==> config.mk <==
export PLATFORM = ihp-sg13g2
export DESIGN_NAME = xbar_host_arb_flat
export DESIGN_NICKNAME = d
export VERILOG_FILES = /design/src/rtl/xbar_host_arb_if.sv /design/src/rtl/xbar_host_arb.sv /design/src/flat_wrapper.sv
export SDC_FILE = /design/constraint.sdc
export NUM_CORES = 1
export LEC_CHECK = 0
export BUFFER_PORTS_ARGS = -buffer_cell sg13g2_buf_2
export CORE_MARGIN = 20
export CORE_UTILIZATION = 47
export CTS_CLUSTER_SIZE = 5
export DETAILED_ROUTE_END_ITERATION = 10
export PLACE_DENSITY = 0.92
export SLEW_MARGIN = 0
export SYNTH_ARGS = -nofsm -noshare
export SYNTH_HDL_FRONTEND = slang
export SYNTH_SLANG_ARGS = --single-unit
export TNS_END_PERCENT = 20
==> constraint.sdc <==
create_clock -name clk_i -period 2.65 [get_ports clk_i]
set_clock_uncertainty 0.1 [all_clocks]
set_input_delay 0.265 -clock clk_i [delete_from_list [all_inputs] [get_ports clk_i]]
set_output_delay 0.265 -clock clk_i [all_outputs]
set_load 0.01 [all_outputs]
==> src/rtl/xbar_host_arb_if.sv <==
// Host/device bundle for the two-host crossbar port arbiter.
// Host n occupies slice n of each packed per-host field.
interface xbar_host_arb_if #(
  parameter int AW = 32,
  parameter int DW = 32
);
  logic [1:0]        h_req_i;
  logic [2*AW-1:0]   h_addr_i;
  logic [1:0]        h_we_i;
  logic [2*DW-1:0]   h_wdata_i;
  logic [2*DW/8-1:0] h_be_i;
  logic [1:0]        h_gnt_o;
  logic [1:0]        h_rvalid_o;
  logic [DW-1:0]     h_rdata_o;
  logic              h_err_o;

  logic              d_req_o;
  logic [AW-1:0]     d_addr_o;
  logic              d_we_o;
  logic [DW-1:0]     d_wdata_o;
  logic [DW/8-1:0]   d_be_o;
  logic              d_gnt_i;
  logic              d_rvalid_i;
  logic [DW-1:0]     d_rdata_i;
  logic              d_err_i;

  // The arbiter itself.
  modport slave (
    input  h_req_i, h_addr_i, h_we_i, h_wdata_i, h_be_i,
    output h_gnt_o, h_rvalid_o, h_rdata_o, h_err_o,
    output d_req_o, d_addr_o, d_we_o, d_wdata_o, d_be_o,
    input  d_gnt_i, d_rvalid_i, d_rdata_i, d_err_i
  );

  // The surrounding hosts and device.
  modport master (
    output h_req_i, h_addr_i, h_we_i, h_wdata_i, h_be_i,
    input  h_gnt_o, h_rvalid_o, h_rdata_o, h_err_o,
    input  d_req_o, d_addr_o, d_we_o, d_wdata_o, d_be_o,
    output d_gnt_i, d_rvalid_i, d_rdata_i, d_err_i
  );
endinterface

==> src/rtl/xbar_host_arb.sv <==
// Round-robin arbiter sharing one crossbar device port between two hosts,
// with an in-order host-ID FIFO routing responses back to their requester.
module xbar_host_arb #(
  parameter int AW      = 32,
  parameter int DW      = 32,
  parameter int MAX_OUT = 4
) (
  input  logic                         clk_i,
  input  logic                         rst_i,
  xbar_host_arb_if.slave               bus,
  output logic [$clog2(MAX_OUT+1)-1:0] outstanding_o,
  output logic                         unexp_rsp_o
);
  localparam int CW = $clog2(MAX_OUT+1);
  localparam int PW = $clog2(MAX_OUT);

  // ARB_HOLD: a request was presented but not granted, so the selection is frozen.
  typedef enum logic {ARB_OPEN, ARB_HOLD} arb_state_t;

  arb_state_t      state_reg, state_next;
  logic            lock_host_reg, lock_host_next;
  logic            prio_reg, prio_next;
  logic [CW-1:0]   cnt_reg, cnt_next;
  logic            unexp_reg, unexp_next;
  logic [PW-1:0]   wr_ptr_reg, rd_ptr_reg;
  logic            fifo_mem [MAX_OUT];

  logic [AW-1:0]   addr_arr  [2];
  logic [DW-1:0]   wdata_arr [2];
  logic [DW/8-1:0] be_arr    [2];
  logic [1:0]      gnt_vec;
  logic [1:0]      rvalid_vec;

  logic            sel;
  logic            d_req;
  logic            accept;
  logic            rsp_ok;
  logic            rsp_unexp;
  logic            head;

  genvar gi;
  generate
    for (gi = 0; gi < 2; gi++) begin : g_host
      assign addr_arr[gi]   = bus.h_addr_i[gi*AW +: AW];
      assign wdata_arr[gi]  = bus.h_wdata_i[gi*DW +: DW];
      assign be_arr[gi]     = bus.h_be_i[gi*(DW/8) +: DW/8];
      assign gnt_vec[gi]    = accept && (sel == 1'(gi));
      assign rvalid_vec[gi] = rsp_ok && (head == 1'(gi));
    end
  endgenerate

  always_comb begin
    sel = prio_reg;
    if (state_reg == ARB_HOLD)     sel = lock_host_reg;
    else if (bus.h_req_i == 2'b01) sel = 1'b0;
    else if (bus.h_req_i == 2'b10) sel = 1'b1;
  end

  assign head      = fifo_mem[rd_ptr_reg];
  assign d_req     = !rst_i && bus.h_req_i[sel] && (cnt_reg < CW'(MAX_OUT));
  assign accept    = d_req && bus.d_gnt_i;
  assign rsp_ok    = !rst_i && bus.d_rvalid_i && (cnt_reg != '0);
  assign rsp_unexp = !rst_i && bus.d_rvalid_i && (cnt_reg == '0);

  assign bus.d_req_o    = d_req;
  assign bus.d_addr_o   = d_req ? addr_arr[sel] : '0;
  assign bus.d_we_o     = d_req && bus.h_we_i[sel];
  assign bus.d_wdata_o  = d_req ? wdata_arr[sel] : '0;
  assign bus.d_be_o     = d_req ? be_arr[sel] : '0;
  assign bus.h_gnt_o    = gnt_vec;
  assign bus.h_rvalid_o = rvalid_vec;
  assign bus.h_rdata_o  = (!rst_i && bus.d_rvalid_i) ? bus.d_rdata_i : '0;
  assign bus.h_err_o    = !rst_i && bus.d_rvalid_i && bus.d_err_i;
  assign outstanding_o  = cnt_reg;
  assign unexp_rsp_o    = unexp_reg;

  always_comb begin
    state_next     = ARB_OPEN;
    lock_host_next = lock_host_reg;
    prio_next      = prio_reg;
    cnt_next       = cnt_reg;
    unexp_next     = unexp_reg | rsp_unexp;
    // A dropped request while held falls through to ARB_OPEN.
    if (d_req && !bus.d_gnt_i) begin
      state_next     = ARB_HOLD;
      lock_host_next = sel;
    end
    if (accept) prio_next = ~sel;
    if (accept && !rsp_ok)      cnt_next = cnt_reg + CW'(1);
    else if (!accept && rsp_ok) cnt_next = cnt_reg - CW'(1);
  end

  always_ff @(posedge clk_i or posedge rst_i) begin
    if (rst_i) begin
      state_reg     <= ARB_OPEN;
      lock_host_reg <= 1'b0;
      prio_reg      <= 1'b0;
      cnt_reg       <= '0;
      unexp_reg     <= 1'b0;
      wr_ptr_reg    <= '0;
      rd_ptr_reg    <= '0;
    end else begin
      state_reg     <= state_next;
      lock_host_reg <= lock_host_next;
      prio_reg      <= prio_next;
      cnt_reg       <= cnt_next;
      unexp_reg     <= unexp_next;
      if (accept) wr_ptr_reg <= wr_ptr_reg + PW'(1);
      if (rsp_ok) rd_ptr_reg <= rd_ptr_reg + PW'(1);
    end
  end

  // Host-ID storage needs no reset: entries are only read while cnt > 0.
  always_ff @(posedge clk_i) begin
    if (accept) fifo_mem[wr_ptr_reg] <= sel;
  end
endmodule

==> src/flat_wrapper.sv <==
// flat-port wrapper written by rule: the top's interface ports become plain ports
module xbar_host_arb_flat 
#(
  parameter int AW      = 32,
  parameter int DW      = 32,
  parameter int MAX_OUT = 4
)
  (clk_i, rst_i, outstanding_o, unexp_rsp_o, bus_h_req_i, bus_h_addr_i, bus_h_we_i, bus_h_wdata_i, bus_h_be_i, bus_h_gnt_o, bus_h_rvalid_o, bus_h_rdata_o, bus_h_err_o, bus_d_req_o, bus_d_addr_o, bus_d_we_o, bus_d_wdata_o, bus_d_be_o, bus_d_gnt_i, bus_d_rvalid_i, bus_d_rdata_i, bus_d_err_i);
  xbar_host_arb_if #(.AW(AW), .DW(DW)) bus_i ();
  input  logic clk_i;
  input  logic rst_i;
  output logic [$clog2(MAX_OUT+1)-1:0] outstanding_o;
  output logic unexp_rsp_o;
  input wire logic [$bits(bus_i.h_req_i)-1:0] bus_h_req_i;
  input wire logic [$bits(bus_i.h_addr_i)-1:0] bus_h_addr_i;
  input wire logic [$bits(bus_i.h_we_i)-1:0] bus_h_we_i;
  input wire logic [$bits(bus_i.h_wdata_i)-1:0] bus_h_wdata_i;
  input wire logic [$bits(bus_i.h_be_i)-1:0] bus_h_be_i;
  output wire logic [$bits(bus_i.h_gnt_o)-1:0] bus_h_gnt_o;
  output wire logic [$bits(bus_i.h_rvalid_o)-1:0] bus_h_rvalid_o;
  output wire logic [$bits(bus_i.h_rdata_o)-1:0] bus_h_rdata_o;
  output wire logic [$bits(bus_i.h_err_o)-1:0] bus_h_err_o;
  output wire logic [$bits(bus_i.d_req_o)-1:0] bus_d_req_o;
  output wire logic [$bits(bus_i.d_addr_o)-1:0] bus_d_addr_o;
  output wire logic [$bits(bus_i.d_we_o)-1:0] bus_d_we_o;
  output wire logic [$bits(bus_i.d_wdata_o)-1:0] bus_d_wdata_o;
  output wire logic [$bits(bus_i.d_be_o)-1:0] bus_d_be_o;
  input wire logic [$bits(bus_i.d_gnt_i)-1:0] bus_d_gnt_i;
  input wire logic [$bits(bus_i.d_rvalid_i)-1:0] bus_d_rvalid_i;
  input wire logic [$bits(bus_i.d_rdata_i)-1:0] bus_d_rdata_i;
  input wire logic [$bits(bus_i.d_err_i)-1:0] bus_d_err_i;
  assign bus_i.h_req_i = bus_h_req_i;
  assign bus_i.h_addr_i = bus_h_addr_i;
  assign bus_i.h_we_i = bus_h_we_i;
  assign bus_i.h_wdata_i = bus_h_wdata_i;
  assign bus_i.h_be_i = bus_h_be_i;
  assign bus_h_gnt_o = bus_i.h_gnt_o;
  assign bus_h_rvalid_o = bus_i.h_rvalid_o;
  assign bus_h_rdata_o = bus_i.h_rdata_o;
  assign bus_h_err_o = bus_i.h_err_o;
  assign bus_d_req_o = bus_i.d_req_o;
  assign bus_d_addr_o = bus_i.d_addr_o;
  assign bus_d_we_o = bus_i.d_we_o;
  assign bus_d_wdata_o = bus_i.d_wdata_o;
  assign bus_d_be_o = bus_i.d_be_o;
  assign bus_i.d_gnt_i = bus_d_gnt_i;
  assign bus_i.d_rvalid_i = bus_d_rvalid_i;
  assign bus_i.d_rdata_i = bus_d_rdata_i;
  assign bus_i.d_err_i = bus_d_err_i;
  xbar_host_arb #(.AW(AW), .DW(DW), .MAX_OUT(MAX_OUT)) u_core (.clk_i(clk_i), .rst_i(rst_i), .bus(bus_i), .outstanding_o(outstanding_o), .unexp_rsp_o(unexp_rsp_o));
endmodule
==> ihp-sg13g2_excerpts/config.mk <==
# Some lines of ihp-sg13g2/config.mk
# A value set with ?= is a default, which the design's own settings replace.
export DONT_USE_CELLS += \
sg13g2_lgcp_1 \
sg13g2_sighold \
sg13g2_slgcp_1 \
sg13g2_dfrbp_2
export CORE_MARGIN ?= 17.5
export PLACE_DENSITY ?= 0.65
export MIN_ROUTING_LAYER    ?= Metal2
export MAX_ROUTING_LAYER    ?= Metal5
==> ihp-sg13g2_excerpts/tech.lef <==
# Some lines of ihp-sg13g2/lef/sg13g2_tech.lef
LAYER Metal2
  TYPE ROUTING ;
  DIRECTION VERTICAL ;
  PITCH 0.48 ;
  WIDTH 0.20 ;
END Metal2
LAYER Metal3
  TYPE ROUTING ;
  DIRECTION HORIZONTAL ;
  PITCH 0.42 ;
  WIDTH 0.20 ;
END Metal3
LAYER Metal4
  TYPE ROUTING ;
  DIRECTION VERTICAL ;
  PITCH 0.48 ;
  WIDTH 0.20 ;
END Metal4
LAYER Metal5
  TYPE ROUTING ;
  DIRECTION HORIZONTAL ;
  PITCH 0.42 ;
  WIDTH 0.20 ;
END Metal5
# Some lines of ihp-sg13g2/lef/sg13g2_stdcell.lef
SITE CoreSite
  CLASS CORE ;
  SIZE 0.48 BY 3.78 ;
END CoreSite
==> ihp-sg13g2_excerpts/setRC.tcl <==
# Some lines of ihp-sg13g2/setRC.tcl
# kohm/um and pF/um, for estimates until the routed wires are extracted.
set_layer_rc -layer Metal2 -resistance 2.53519E-03 -capacitance 1.69121E-04
set_layer_rc -layer Metal3 -resistance 1.54329E-03 -capacitance 1.82832E-04
set_layer_rc -layer Metal4 -resistance 6.31424E-04 -capacitance 1.66454E-04
set_layer_rc -layer Metal5 -resistance 6.84051E-04 -capacitance 8.57431E-05
set_wire_rc -signal -resistance 2.07259E-03 -capacitance 1.73072E-04
set_wire_rc -clock -resistance 2.48603E-03 -capacitance 1.44812E-04
==> ihp-sg13g2_excerpts/cells.lib <==
/* Excerpt of the cell library that the flow read, with its values unchanged. It holds, for a
   selection of cell families, the type with the most total area after synthesis (run 1). Some cells
   of the worst setup path after synthesis (run 1) are included. Delay tables are given for some
   arcs of that path. Everything else is left out. */
/* ihp-sg13g2/lib/sg13g2_stdcell_typ_1p20V_25C.lib */
library (sg13g2_stdcell_typ_1p20V_25C) {
  delay_model : table_lookup;
  capacitive_load_unit (1,pf);
  leakage_power_unit : "1pW";
  time_unit : "1ns";
  voltage_unit : "1V";
  nom_temperature : 25;
  nom_voltage : 1.2;
  operating_conditions (sg13g2_stdcell_typ_1p20V_25C) {
    process : 1;
    temperature : 25;
    voltage : 1.2;
  }
  lu_table_template (TIMING_DELAY_7x7ds1) {
    variable_1 : input_net_transition;
    variable_2 : total_output_net_capacitance;
  }
  cell (sg13g2_buf_2) {
    area : 9.072;
    pin (X) {
      direction : "output";
      function : "A";
      timing () {
        related_pin : "A";
        timing_sense : positive_unate;
        timing_type : combinational;
        cell_rise (TIMING_DELAY_7x7ds1) {
          index_1 ("0.0186, 0.0966, 0.174, 0.3294, 0.6408, 1.263, 2.5074");
          index_2 ("0.001, 0.0468, 0.078, 0.1296, 0.216, 0.36, 0.6");
          values ( \
            "0.0560683, 0.126202, 0.169967, 0.241918, 0.362315, 0.562233, 0.895548", \
            "0.0935084, 0.164723, 0.20844, 0.280341, 0.400506, 0.601202, 0.934418", \
            "0.117733, 0.190429, 0.234213, 0.306203, 0.42641, 0.626761, 0.960431", \
            "0.152792, 0.229717, 0.272788, 0.344359, 0.46425, 0.664215, 0.997503", \
            "0.200937, 0.287749, 0.330368, 0.401223, 0.520785, 0.719891, 1.05289", \
            "0.26609, 0.368462, 0.411913, 0.48229, 0.601108, 0.800279, 1.13212", \
            "0.354724, 0.48041, 0.528316, 0.600564, 0.719995, 0.917843, 1.24889" \
          );
        }
      }
    }
    pin (A) {
      direction : "input";
      capacitance : 0.00261926;
    }
  }
  cell (sg13g2_dfrbpq_1) {
    area : 48.9888;
    cell_leakage_power : 510.516;
    pin (Q) {
      direction : "output";
      function : "IQ";
    }
    pin (CLK) {
      direction : "input";
      capacitance : 0.00276968;
    }
    pin (D) {
      direction : "input";
      capacitance : 0.00141962;
    }
    pin (RESET_B) {
      direction : "input";
      capacitance : 0.00508666;
    }
    ff (IQ,IQN) {
      clear : "RESET_B'";
      clocked_on : "CLK";
      next_state : "D";
    }
  }
  cell (sg13g2_inv_1) {
    area : 5.4432;
    cell_leakage_power : 63.0032;
    pin (Y) {
      direction : "output";
      function : "!(A)";
    }
    pin (A) {
      direction : "input";
      capacitance : 0.00286745;
    }
  }
  cell (sg13g2_mux2_1) {
    area : 18.144;
    cell_leakage_power : 246.339;
    pin (X) {
      direction : "output";
      function : "(!S*A0)+(S*A1)";
      timing () {
        related_pin : "A1";
        timing_sense : positive_unate;
        timing_type : combinational;
        cell_fall (TIMING_DELAY_7x7ds1) {
          index_1 ("0.0186, 0.0966, 0.174, 0.3294, 0.6408, 1.263, 2.5074");
          index_2 ("0.001, 0.0234, 0.039, 0.0648, 0.108, 0.18, 0.3");
          values ( \
            "0.0969935, 0.171768, 0.209285, 0.267736, 0.364094, 0.52397, 0.790293", \
            "0.128675, 0.204437, 0.242149, 0.300674, 0.397011, 0.557194, 0.823168", \
            "0.152699, 0.230586, 0.268573, 0.327502, 0.423945, 0.58401, 0.850178", \
            "0.188545, 0.271794, 0.310339, 0.370033, 0.467021, 0.627078, 0.893433", \
            "0.239042, 0.332715, 0.372456, 0.432614, 0.529993, 0.690466, 0.957403", \
            "0.306832, 0.41617, 0.459313, 0.521213, 0.618894, 0.779639, 1.04617", \
            "0.400154, 0.532625, 0.581955, 0.649399, 0.748703, 0.910653, 1.17651" \
          );
        }
      }
    }
    pin (A0) {
      direction : "input";
      capacitance : 0.00278055;
    }
    pin (A1) {
      direction : "input";
      capacitance : 0.00288461;
    }
    pin (S) {
      direction : "input";
      capacitance : 0.00505031;
    }
  }
  cell (sg13g2_nor3_1) {
    area : 9.072;
    cell_leakage_power : 95.0841;
    pin (Y) {
      direction : "output";
      function : "!(A+B+C)";
    }
    pin (A) {
      direction : "input";
      capacitance : 0.00301098;
    }
    pin (B) {
      direction : "input";
      capacitance : 0.00302226;
    }
    pin (C) {
      direction : "input";
      capacitance : 0.00289876;
    }
  }
  cell (sg13g2_or2_2) {
    area : 10.8864;
    pin (X) {
      direction : "output";
      function : "(A+B)";
      timing () {
        related_pin : "A";
        timing_sense : positive_unate;
        timing_type : combinational;
        cell_fall (TIMING_DELAY_7x7ds1) {
          index_1 ("0.0186, 0.0966, 0.174, 0.3294, 0.6408, 1.263, 2.5074");
          index_2 ("0.001, 0.0468, 0.078, 0.1296, 0.216, 0.36, 0.6");
          values ( \
            "0.120569, 0.199018, 0.236608, 0.295678, 0.392412, 0.552065, 0.817967", \
            "0.151225, 0.230196, 0.268125, 0.327146, 0.423749, 0.583564, 0.849459", \
            "0.174911, 0.254961, 0.293035, 0.352274, 0.448916, 0.608921, 0.875103", \
            "0.212216, 0.295897, 0.334406, 0.393909, 0.490658, 0.650561, 0.916336", \
            "0.266902, 0.357146, 0.396738, 0.457039, 0.553795, 0.713829, 0.97956", \
            "0.340435, 0.4432, 0.485506, 0.547161, 0.643461, 0.802925, 1.06844", \
            "0.437949, 0.558947, 0.605648, 0.670843, 0.770231, 0.931074, 1.19526" \
          );
        }
      }
    }
    pin (A) {
      direction : "input";
      capacitance : 0.00245609;
    }
    pin (B) {
      direction : "input";
      capacitance : 0.00228363;
    }
  }
}
# --- Cells and area after synthesis (run 1), for the excerpt's cell types ---
synth_cell_usage:
  columns: ["lib_cell", "n", "total_area_um2"]
  rows:
  - ["mux2_1", 75, 1360.8]
  - ["nor3_1", 140, 1270.1]
  - ["inv_1", 144, 783.8]
  - ["dfrbpq_1", 15, 734.8]
  - ["buf_2", 13, 117.9]
  - ["or2_2", 1, 10.9]
  - ["types not in the excerpt (25)", 117, 1433.4]
  - ["total", 505, 5711.7]

# --- Worst setup path after synthesis (run 1), arc by arc ---
# Ideal clock, no wire load.
synth_launch:
  kind: "input port to output port"
  port_arrival_ns: 0.2650
synth_path_arcs:
  columns: ["lib_cell", "arc", "edge_in_out", "input_slew_ns", "fanout", "load_cap_pF", "arc_delay_ns"]
  rows:
  - ["or2_2", "A->X", "fall->fall", 0.0000, 3, 0.0082, 0.1256]
  - ["nand2_1", "B->Y", "fall->rise", 0.0406, 1, 0.0039, 0.0425]
  - ["buf_4", "A->X", "rise->rise", 0.0334, 5, 0.0182, 0.0929]
  - ["buf_8", "A->X", "rise->rise", 0.0361, 10, 0.0362, 0.0782]
  - ["buf_2", "A->X", "rise->rise", 0.0321, 10, 0.0298, 0.1067]
  - ["nor3_1", "C->Y", "rise->fall", 0.0712, 1, 0.0028, 0.0451]
  - ["mux2_1", "A1->X", "fall->fall", 0.0287, 1, 0.0100, 0.1312]
synth_path_end:
  arrival_time_ns: 0.8871
  required_time_ns: 2.2850
  setup_slack_ns: 1.3979

==> impl_metrics.env, run 1 <==
export IMPL_yosys_warnings=1
export IMPL_post_dp_cell_area_mm2=0.00817
export IMPL_dieArea_mm2=0.0226
export IMPL_fin_crit_ns=1.91
export IMPL_arrival_ns=1.55
export IMPL_area_growth_syn_to_layout_pct=44.5
export IMPL_overflow=0
export IMPL_grt_pass1_vias=4105
export IMPL_grt_start_max_net_pins=9
export IMPL_fin_area_mm2=0.00825
export IMPL_grtUsageTotal=0.117
export IMPL_syn_area_mm2=0.00571
export IMPL_drv_fanout=0
export IMPL_synth_top_area_frac=0.238
export IMPL_critPathKind="flip-flop to output port"
export IMPL_fin_nets=1003
export IMPL_synth_cells=505
export IMPL_path_clk_slew_ns=0.04
export IMPL_power_leakage_nw=265
export IMPL_ys_seq_area_frac=0.129
export IMPL_worst_slack_ns=0.740
export IMPL_worst_ir_drop_vdd_mv=7.03
export IMPL_finalMaxSlewViolations=0
export IMPL_first_pass_iters=4
export IMPL_worst_ep_required_time_ns=2.29
export IMPL_synth_distinct_cells=31
export IMPL_start_util=0.491
export IMPL_r2r_end="u_core.outstanding_o[1]"
export IMPL_n_tap_cell=0
export IMPL_cp_slowest_stage_delay_ns=0.22
export IMPL_setup_tns_ns=0
export IMPL_post_route_drc_count=0
export IMPL_diodes=0
export IMPL_ys_seq_elements=15
export IMPL_r2r_cells=6
export IMPL_grt_setup_unrepaired="no"
export IMPL_drive_above_1_share=0.366
export IMPL_max_cap_viol_count=0
export IMPL_clock_latency_ns=0.18
export IMPL_ant_nets=0
export IMPL_wl_per_cell_um=25.0
export IMPL_clock_sinks=15
export IMPL_power_density_mw_per_mm2=226
export IMPL_clockBufferDepth=2
export IMPL_synthTopCellsByArea="mux2_1 24%, nor3_1 22%, inv_1 14%"
export IMPL_hp_class="input port to flip-flop"
export IMPL_fin_cells=825
export IMPL_multi_input_area_mm2=0.00351
export IMPL_max_freq_mhz=524
export IMPL_crit_path_frequent_cell="buf_1"
export IMPL_grt_pass1_wl_um=29500
export IMPL_hold_buffers=0
export IMPL_worstHoldStart="bus_d_gnt_i"
export IMPL_hold_end="u_core.state_reg"
export IMPL_largest_reg_flops=4
export IMPL_cts_tree="done"
export IMPL_cts_inserted_buffers=5
export IMPL_cp_slowest_cell="and3_2"
export IMPL_place_gp_congestion=0.628
export IMPL_die_x_um=150
export IMPL_dpl_hpwl_um=18400
export IMPL_yosysTopAreaCell="mux2_1"
export IMPL_pre_cts_ws_ns=0.766
export IMPL_vias_per_cell=5.25
export IMPL_rrSetupSlack_ns=1.25
export IMPL_antenna_found_initial=0
export IMPL_wl_um=20600
export IMPL_post_cts_resized=0
export IMPL_cts_max_level=2
export IMPL_finalSetupViolCount=0
export IMPL_worst_slew_pin_slew_ns=0.296
export IMPL_end_kind="output port"
export IMPL_status="finished, final reports clean"
export IMPL_cts_root_buf="buf_4"
export IMPL_cp_cell_sequence="nand2b_2 > and3_2 > buf_1 > buf_1 > buf_1 > nor3_1 > mux2_1 > buf_2"
export IMPL_cts_setup_buffers=0
export IMPL_portBuffers=287
export IMPL_avgSynthCellArea_um2=11.3
export IMPL_min_period_over_period=0.721
export IMPL_rows=28
export IMPL_postLayoutCoreUtil=0.709
export IMPL_hold_violations=0
export IMPL_hold_path_cell_count=2
export IMPL_die_h_um=150
export IMPL_regArea_um2=735
export IMPL_path_max_fanout=8
export IMPL_dp_cells=819
export IMPL_fill_cells=613
export IMPL_via_count=4330
export IMPL_coreArea_mm2=0.0116
export IMPL_start_kind="flip-flop"
export IMPL_relSlewSlack=0.882
export IMPL_regMostFlops="u_core.fifo_mem"
export IMPL_r2r_start="u_core.lock_host_reg"
export IMPL_io_pins=288
export IMPL_drt_iter0_markers=306
==> per-stage QoR <==
step,hold slack [ns],power (mW)
floorplan,0.168,1.36
global placement,0.173,1.68
detailed placement,0.180,1.73
CTS,0.138,1.86
global route,0.133,1.98
finish,0.137,1.87
==> placed cells by master (no fill, tap or decap), types with 2 or more instances in the layout <==
| cell | instances |
|---|---|
| buf_2 | 288 |
| inv_1 | 145 |
| nor3_1 | 140 |
| mux2_1 | 75 |
| buf_1 | 69 |
| and2_1 | 35 |
| dfrbpq_1 | 15 |
| nor2_1 | 8 |
| nand2_1 | 7 |
| buf_4 | 5 |
| a21oi_1 | 4 |
| xnor2_1 | 4 |
| tiehi | 4 |
| a21o_1 | 3 |
| nand3_1 | 3 |
| nor4_2 | 3 |
| o21ai_1 | 3 |
| nor2_2 | 2 |
| and4_1 | 2 |
==> logic make-up (layout without fill, tap and decap cells) <==
family	count (synthesis)	count (layout)	share of synthesized area
AO/OA/AOI/OAI	11	11	0.0203
XOR/XNOR	5	5	0.0127
buffers and inverters	190	507	0.255
flip-flops	15	15	0.129
multiplexers	76	76	0.245
other	1	4	0.00127
AND/OR/NAND/NOR	207	207	0.337
==> worst max-delay path: cells and delay by family, from the launching register on <==
family	cells	cell delay, ns
buffers and inverters	4	0.62
muxes	1	0.13
and+or+nand+nor	3	0.41
DFF	1	0.21
==> routing by layer <==
metal | up-vias | track usage | routed length, um
Metal4 | 0 | 0.000416 | 838
Metal1 | 2233 | - | -
Metal3 | 175 | 0.174 | 9120
Metal5 | - | 0 | 0
Metal2 | 1922 | 0.309 | 10600
==> Yosys cell counts <==
| master | n |
|---|---|
| nor2_1 | 8 |
| buf_4 | 18 |
| o21ai_1 | 3 |
| inv_1 | 144 |
| nor2_2 | 2 |
| buf_1 | 5 |
| a21o_1 | 3 |
| and2_1 | 35 |
| and3_2 | 1 |
| nand2b_1 | 1 |
| and3_1 | 1 |
| and4_1 | 2 |
| buf_2 | 13 |
| nor2b_1 | 1 |
| buf_8 | 9 |
| nor3_2 | 1 |
| buf_16 | 1 |
| nor4_2 | 3 |
| tiehi | 1 |
| nor3_1 | 140 |
| nand2_1 | 7 |
| mux4_1 | 1 |
| a221oi_1 | 1 |
| nand3_1 | 3 |
| a21oi_1 | 4 |
| xnor2_1 | 4 |
| nand2b_2 | 1 |
| xor2_1 | 1 |
| dfrbpq_1 | 15 |
| mux2_1 | 75 |
| or2_2 | 1 |
==> where the power goes <==
part	internal (mW)	switching, mW
Clock	0.0702	0.0569
Combinational	0.633	0.595
Sequential	0.447	0.0644
Total	1.15	0.716
==> worst max path at each step <==
stage	from	to	slack (ns)
after CTS	u_core.prio_reg	bus_d_wdata_o[29]	0.73
after floorplan	bus_h_req_i[1]	bus_d_wdata_o[10]	1.40
after global placement	bus_h_req_i[1]	bus_d_be_o[1]	0.85
after global routing	u_core.outstanding_o[2]	bus_d_wdata_o[28]	0.59
final	u_core.lock_host_reg	bus_d_wdata_o[29]	0.74
after detailed placement	bus_h_req_i[1]	bus_d_wdata_o[8]	0.77
==> final cells by class <==
| type | instances | share of cell area |
|---|---|---|
| clock buffers | 5 | 0.00880 |
| clock inverters | 1 | 0.000660 |
| inverters | 144 | 0.0950 |
| multi-input cells | 299 | 0.426 |
| flip-flops and latches | 15 | 0.0891 |
| tie cells | 4 | 0.00352 |
| repair buffers | 357 | 0.377 |
Note: power is estimated with default switching activity, not from simulation.
==> inputs of run 2 (changes only) <==
--- a/config.mk
+++ b/config.mk
@@ -7,10 +7,10 @@
 export LEC_CHECK = 0
 export BUFFER_PORTS_ARGS = -buffer_cell sg13g2_buf_2
 export CORE_MARGIN = 20
-export CORE_UTILIZATION = 47
+export CORE_UTILIZATION = 44
 export CTS_CLUSTER_SIZE = 5
 export DETAILED_ROUTE_END_ITERATION = 10
-export PLACE_DENSITY = 0.92
+export PLACE_DENSITY = 0.87
 export SLEW_MARGIN = 0
 export SYNTH_ARGS = -nofsm -noshare
 export SYNTH_HDL_FRONTEND = slang
==> constraint.sdc (replaced) <==
create_clock -name clk_i -period 1.8 [get_ports clk_i]
set_clock_uncertainty 0.1 [all_clocks]
set_input_delay 0.18 -clock clk_i [delete_from_list [all_inputs] [get_ports clk_i]]
set_output_delay 0.18 -clock clk_i [all_outputs]
set_load 0.01 [all_outputs]
==> run 2 against run 1 <==
Effect of this change: hold slack worse by 0.089 ns; global-route usage is 0.74 points lower; critical path depth is 1 lower; final area is 0.95% higher; flip-flop and latch count stayed put; wire length is 1.7% lower; via count is 2.3% lower; register-to-register slack worse by 0.72 ns; sequential power is 46% higher; critical path type unchanged; largest cell class unchanged; highest routed layer is now Metal5.
==> impl_metrics.env, run 2 (synthesized netlist as in run 1, its figures left out) <==
export IMPL_critPathKind="flip-flop to output port"
export IMPL_die_x_um=154
export IMPL_crit_path_start="u_core.lock_host_reg"
export IMPL_clockBufferDepth=2
export IMPL_grt_pass1_vias=4107
export IMPL_layout_commonest_cell="buf_2"
export IMPL_end_kind="output port"
export IMPL_via_count=4230
export IMPL_cts_inserted_buffers=5
export IMPL_crit_path_frequent_cell="buf_1"
export IMPL_start_util=0.458
export IMPL_cp_cell_sequence="nand2b_2 > and3_2 > buf_1 > buf_1 > nor3_1 > mux2_1 > buf_2"
export IMPL_drt_iter0_markers=255
export IMPL_arrival_ns=1.39
export IMPL_fin_crit_ns=1.67
export IMPL_hp_class="input port to flip-flop"
export IMPL_power_leakage_nw=313
export IMPL_max_cap_viol_count=0
export IMPL_dp_cells=825
export IMPL_grt_start_max_net_pins=9
export IMPL_critPathCapture="bus_d_wdata_o[10]"
export IMPL_hold_buffers=0
export IMPL_largest_reg_flops=4
export IMPL_worst_slew_pin_slew_ns=0.296
export IMPL_first_pass_iters=4
export IMPL_post_route_drc_count=0
export IMPL_io_pins=288
export IMPL_hold_slack_ns=0.0483
export IMPL_drv_fanout=0
export IMPL_finalMaxSlewViolations=0
export IMPL_max_freq_mhz=597
export IMPL_antenna_found_initial=0
export IMPL_coreArea_mm2=0.0125
export IMPL_setup_tns_ns=0
export IMPL_cp_slowest_cell="and3_2"
export IMPL_n_tap_cell=0
export IMPL_pre_cts_ws_ns=0.263
export IMPL_clock_latency_ns=0.18
export IMPL_die_h_um=154
export IMPL_grtUsageTotal=0.109
export IMPL_clock_sinks=15
export IMPL_status="finished, final reports clean"
export IMPL_rows=29
export IMPL_final_cell_mix="298 x buf_2, 145 x inv_1, 140 x nor3_1, 75 x mux2_1, 64 x buf_1"
export IMPL_portBuffers=287
export IMPL_hold_path_cell_count=2
export IMPL_worst_slack_ns=0.125
export IMPL_area_growth_syn_to_layout_pct=45.8
export IMPL_rrSetupSlack_ns=0.53
export IMPL_hold_violations=0
export IMPL_drive_above_1_share=0.377
export IMPL_overflow=0
export IMPL_path_depth=7
export IMPL_cts_tree="done"
export IMPL_fin_nets=1009
export IMPL_power_mw=2.76
export IMPL_dieArea_mm2=0.0237
export IMPL_relSlewSlack=0.882
export IMPL_r2r_start="u_core.lock_host_reg"
export IMPL_cts_root_buf="buf_4"
export IMPL_r2r_end="u_core.fifo_mem[0]"
export IMPL_start_kind="flip-flop"
export IMPL_grt_pass1_wl_um=29500
export IMPL_wl_per_cell_um=24.4
export IMPL_grt_setup_unrepaired="no"
export IMPL_ant_nets=0
export IMPL_wl_um=20200
export IMPL_cts_max_level=2
export IMPL_vias_per_cell=5.09
export IMPL_path_max_fanout=8
export IMPL_dpl_hpwl_um=18000
export IMPL_diodes=0
export IMPL_fin_cells=831
export IMPL_path_clk_slew_ns=0.04
export IMPL_cp_slowest_stage_delay_ns=0.23
export IMPL_place_gp_congestion=0.639
export IMPL_cp_num_buf_inv=3
export IMPL_r2r_cells=5
export IMPL_regMostFlops="u_core.fifo_mem"
export IMPL_power_density_mw_per_mm2=331
export IMPL_worst_ep_required_time_ns=1.52
export IMPL_worst_ir_drop_vdd_mv=4.29
export IMPL_finalSetupViolCount=0
export IMPL_critPathTopFamily="buffers and inverters"
export IMPL_min_period_over_period=0.931
-- run 2: worst min path at each step --
stage                         endpoint               start  slack, ns
floorplan             u_core.state_reg         bus_d_gnt_i       0.14
global placement    u_core.unexp_rsp_o  u_core.unexp_rsp_o       0.17
detailed placement  u_core.unexp_rsp_o  u_core.unexp_rsp_o       0.18
CTS                   u_core.state_reg         bus_d_gnt_i       0.04
global route          u_core.state_reg         bus_d_gnt_i       0.04
finish                u_core.state_reg         bus_d_gnt_i       0.05
-- run 2: cell type report --
class	instances	area, um2
tie	4	29.0
multi-input combinational	299	3510
clock inverter	1	5.44
inverter	144	784
fill	681	4140
timing repair buffer	363	3190
sequential	15	735
clock buffer	5	72.6
-- run 2: repair_timing --
action | 4_1_cts | 5_1_grt
gates resized for setup | 0 | 5
setup buffers | 0 | 0
endpoints found under the setup margin | 0 | 12
-- run 2: worst reg2reg max path: stages (launching register included) --
cell	delay, ns
dfrbpq_1	0.20
nand2b_2	0.12
and3_2	0.17
buf_1	0.19
nor4_2	0.17
mux2_1	0.20
-- run 2: metrics by stage --
stage | utilization | area, um2
after floorplan | - | 5730
after global placement | 0.660 | 8240
after detailed placement | 0.661 | 8240
after CTS | 0.667 | 8320
after global routing | 0.668 | 8330
final | 0.668 | 8330
-- run 2: layer usage --
metal	routed length [um]	up-vias	GRT usage
Metal3	9470	146	0.180
Metal5	6	-	0
Metal1	-	2245	-
Metal2	9980	1837	0.268
Metal4	785	2	0.000194
-- run 2: report_power, final --
group	switching, mW	internal (mW)
sequential	0.0901	0.658
combinational	0.873	0.954
clock	0.0792	0.103
total	1.04	1.71
==> inputs of run 3 (changes only) <==
--- a/config.mk
+++ b/config.mk
@@ -7,10 +7,10 @@
 export LEC_CHECK = 0
 export BUFFER_PORTS_ARGS = -buffer_cell sg13g2_buf_2
 export CORE_MARGIN = 20
-export CORE_UTILIZATION = 44
+export CORE_UTILIZATION = 35
 export CTS_CLUSTER_SIZE = 5
 export DETAILED_ROUTE_END_ITERATION = 10
-export PLACE_DENSITY = 0.87
+export PLACE_DENSITY = 0.72
 export SLEW_MARGIN = 0
 export SYNTH_ARGS = -nofsm -noshare
 export SYNTH_HDL_FRONTEND = slang
==> run 3 against run 2 <==
Effect of this change: hold slack lost 0.0026 ns; sequential power grew 1%; combinational power is essentially flat; fmax shrank 0.70%; largest power group unchanged; power grew 0.34%; core utilization shrank 14 points; flip-flop and latch count is the same; critical path depth is the same.
==> impl_metrics.env, run 3 (synthesized netlist as in run 1, its figures left out) <==
export IMPL_status="finished, final reports clean"
export IMPL_relSlewSlack=0.892
export IMPL_grt_pass1_wl_um=28500
export IMPL_p_sw_frac=0.370
export IMPL_max_cap_viol_count=0
export IMPL_hold_violations=0
export IMPL_finalMaxSlewViolations=0
export IMPL_rrSetupSlack_ns=0.42
export IMPL_worst_slew_pin_slew_ns=0.270
export IMPL_power_density_mw_per_mm2=330
export IMPL_pre_cts_ws_ns=0.207
export IMPL_hold_buffers=0
export IMPL_post_route_drc_count=0
export IMPL_area_growth_syn_to_layout_pct=46.9
export IMPL_r2r_cells=6
export IMPL_postLayoutCoreUtil=0.529
export IMPL_wl_um=19600
export IMPL_via_count=4088
export IMPL_setup_tns_ns=0
export IMPL_first_pass_iters=4
export IMPL_cts_tree="done"
export IMPL_wl_per_cell_um=23.5
export IMPL_hold_slack_ns=0.0457
export IMPL_grt_setup_unrepaired="no"
export IMPL_portBuffers=287
export IMPL_grt_pass1_vias=4107
export IMPL_path_max_fanout=8
export IMPL_drive_above_1_share=0.381
export IMPL_coreArea_mm2=0.0159
export IMPL_max_freq_mhz=593
export IMPL_drv_fanout=0
export IMPL_layout_commonest_cell="buf_2"
export IMPL_clock_latency_ns=0.18
export IMPL_dpl_hpwl_um=17300
export IMPL_ant_nets=0
export IMPL_power_switching_mw=1.02
export IMPL_overflow=0
export IMPL_post_dp_cell_area_mm2=0.00830
export IMPL_p_comb_frac=0.660
export IMPL_fin_crit_ns=1.69
export IMPL_regMostFlops="u_core.fifo_mem"
export IMPL_vias_per_cell=4.91
export IMPL_worst_ep_required_time_ns=1.52
export IMPL_grtUsageTotal=0.0884
export IMPL_drt_iter0_markers=197
export IMPL_fin_cells=832
export IMPL_p_int_mw=1.74
export IMPL_cts_setup_buffers=0
export IMPL_antenna_found_initial=0
export IMPL_cts_root_buf="buf_4"
export IMPL_fill_cells=999
export IMPL_hp_class="input port to flip-flop"
export IMPL_grt_start_max_net_pins=9
export IMPL_place_gp_congestion=0.640
export IMPL_largest_reg_flops=4
export IMPL_fin_area_mm2=0.00839
export IMPL_start_kind="flip-flop"
export IMPL_path_clk_slew_ns=0.04
export IMPL_end_kind="output port"
export IMPL_cts_inserted_buffers=5
export IMPL_clock_sinks=15
export IMPL_power_leakage_nw=512
export IMPL_finalSetupViolCount=0
export IMPL_clockBufferDepth=2
export IMPL_io_pins=288
export IMPL_worst_ir_drop_vdd_mv=7.03
export IMPL_n_tap_cell=0
export IMPL_power_mw=2.77
export IMPL_p_clk_frac=0.066
export IMPL_post_cts_resized=0
export IMPL_final_cell_mix="298 x buf_2, 145 x inv_1, 140 x nor3_1, 75 x mux2_1, 62 x buf_1"
export IMPL_start_util=0.360
export IMPL_fin_nets=1010
export IMPL_critPathKind="flip-flop to output port"
export IMPL_dp_cells=826
export IMPL_p_seq_frac=0.274
export IMPL_min_period_over_period=0.937
export IMPL_diodes=0
export IMPL_dieArea_mm2=0.0281
export IMPL_die_h_um=168
export IMPL_arrival_ns=1.41
export IMPL_die_x_um=168
export IMPL_rows=33
export IMPL_worst_slack_ns=0.113
export IMPL_cts_max_level=2
export IMPL_hold_path_cell_count=2
## run 3: changes by cell type in the layout (fill, tap and decap cells not counted), sizes merged
cell,before,now
buf,368,369
## run 3: cell type report
cell class	count	area, um2	share of cell area
multi-input cells	299	3520	0.419
repair buffers	364	3250	0.387
inverters	144	784	0.0934
flip-flops and latches	15	735	0.0876
clock buffers	5	72.6	0.00865
tie cells	4	29.0	0.00346
clock inverters	1	5.44	0.000649
## run 3: worst paths after layout
| check | endpoint | from |
|---|---|---|
| worst min-delay path | u_core.state_reg | bus_d_gnt_i |
| max in group asynchronous | u_core.wr_ptr_reg[1] | rst_i |
| worst max register to register | u_core.outstanding_o[1] | u_core.lock_host_reg |
| min in group asynchronous | u_core.rd_ptr_reg[1] | rst_i |
| worst min register to register | u_core.unexp_rsp_o | u_core.unexp_rsp_o |
| worst max-delay path | bus_d_addr_o[3] | u_core.lock_host_reg |
## run 3: routing by layer
metal   wire (um)  global-route usage
Metal5          0                   0
Metal4        276                   0
Metal3       9680               0.156
Metal2       9600               0.202
## run 3: power by group through the flow
stage                     clock, mW  sequential [mW]  combinational, mW
after CTS                     0.187            0.757               1.83
after global routing          0.202            0.773               1.99
after global placement            0            0.754               1.81
after floorplan                   0            0.732               1.27
final                         0.183            0.758               1.83
after detailed placement          0            0.760               1.83
## run 3: critical path, stage by stage, from the launching register on
cell and delay, ns:
dfrbpq_1 0.22, nand2b_2 0.11, and3_2 0.22, buf_1 0.19, buf_1 0.20, nor3_1 0.08, mux2_1 0.12, buf_2 0.09
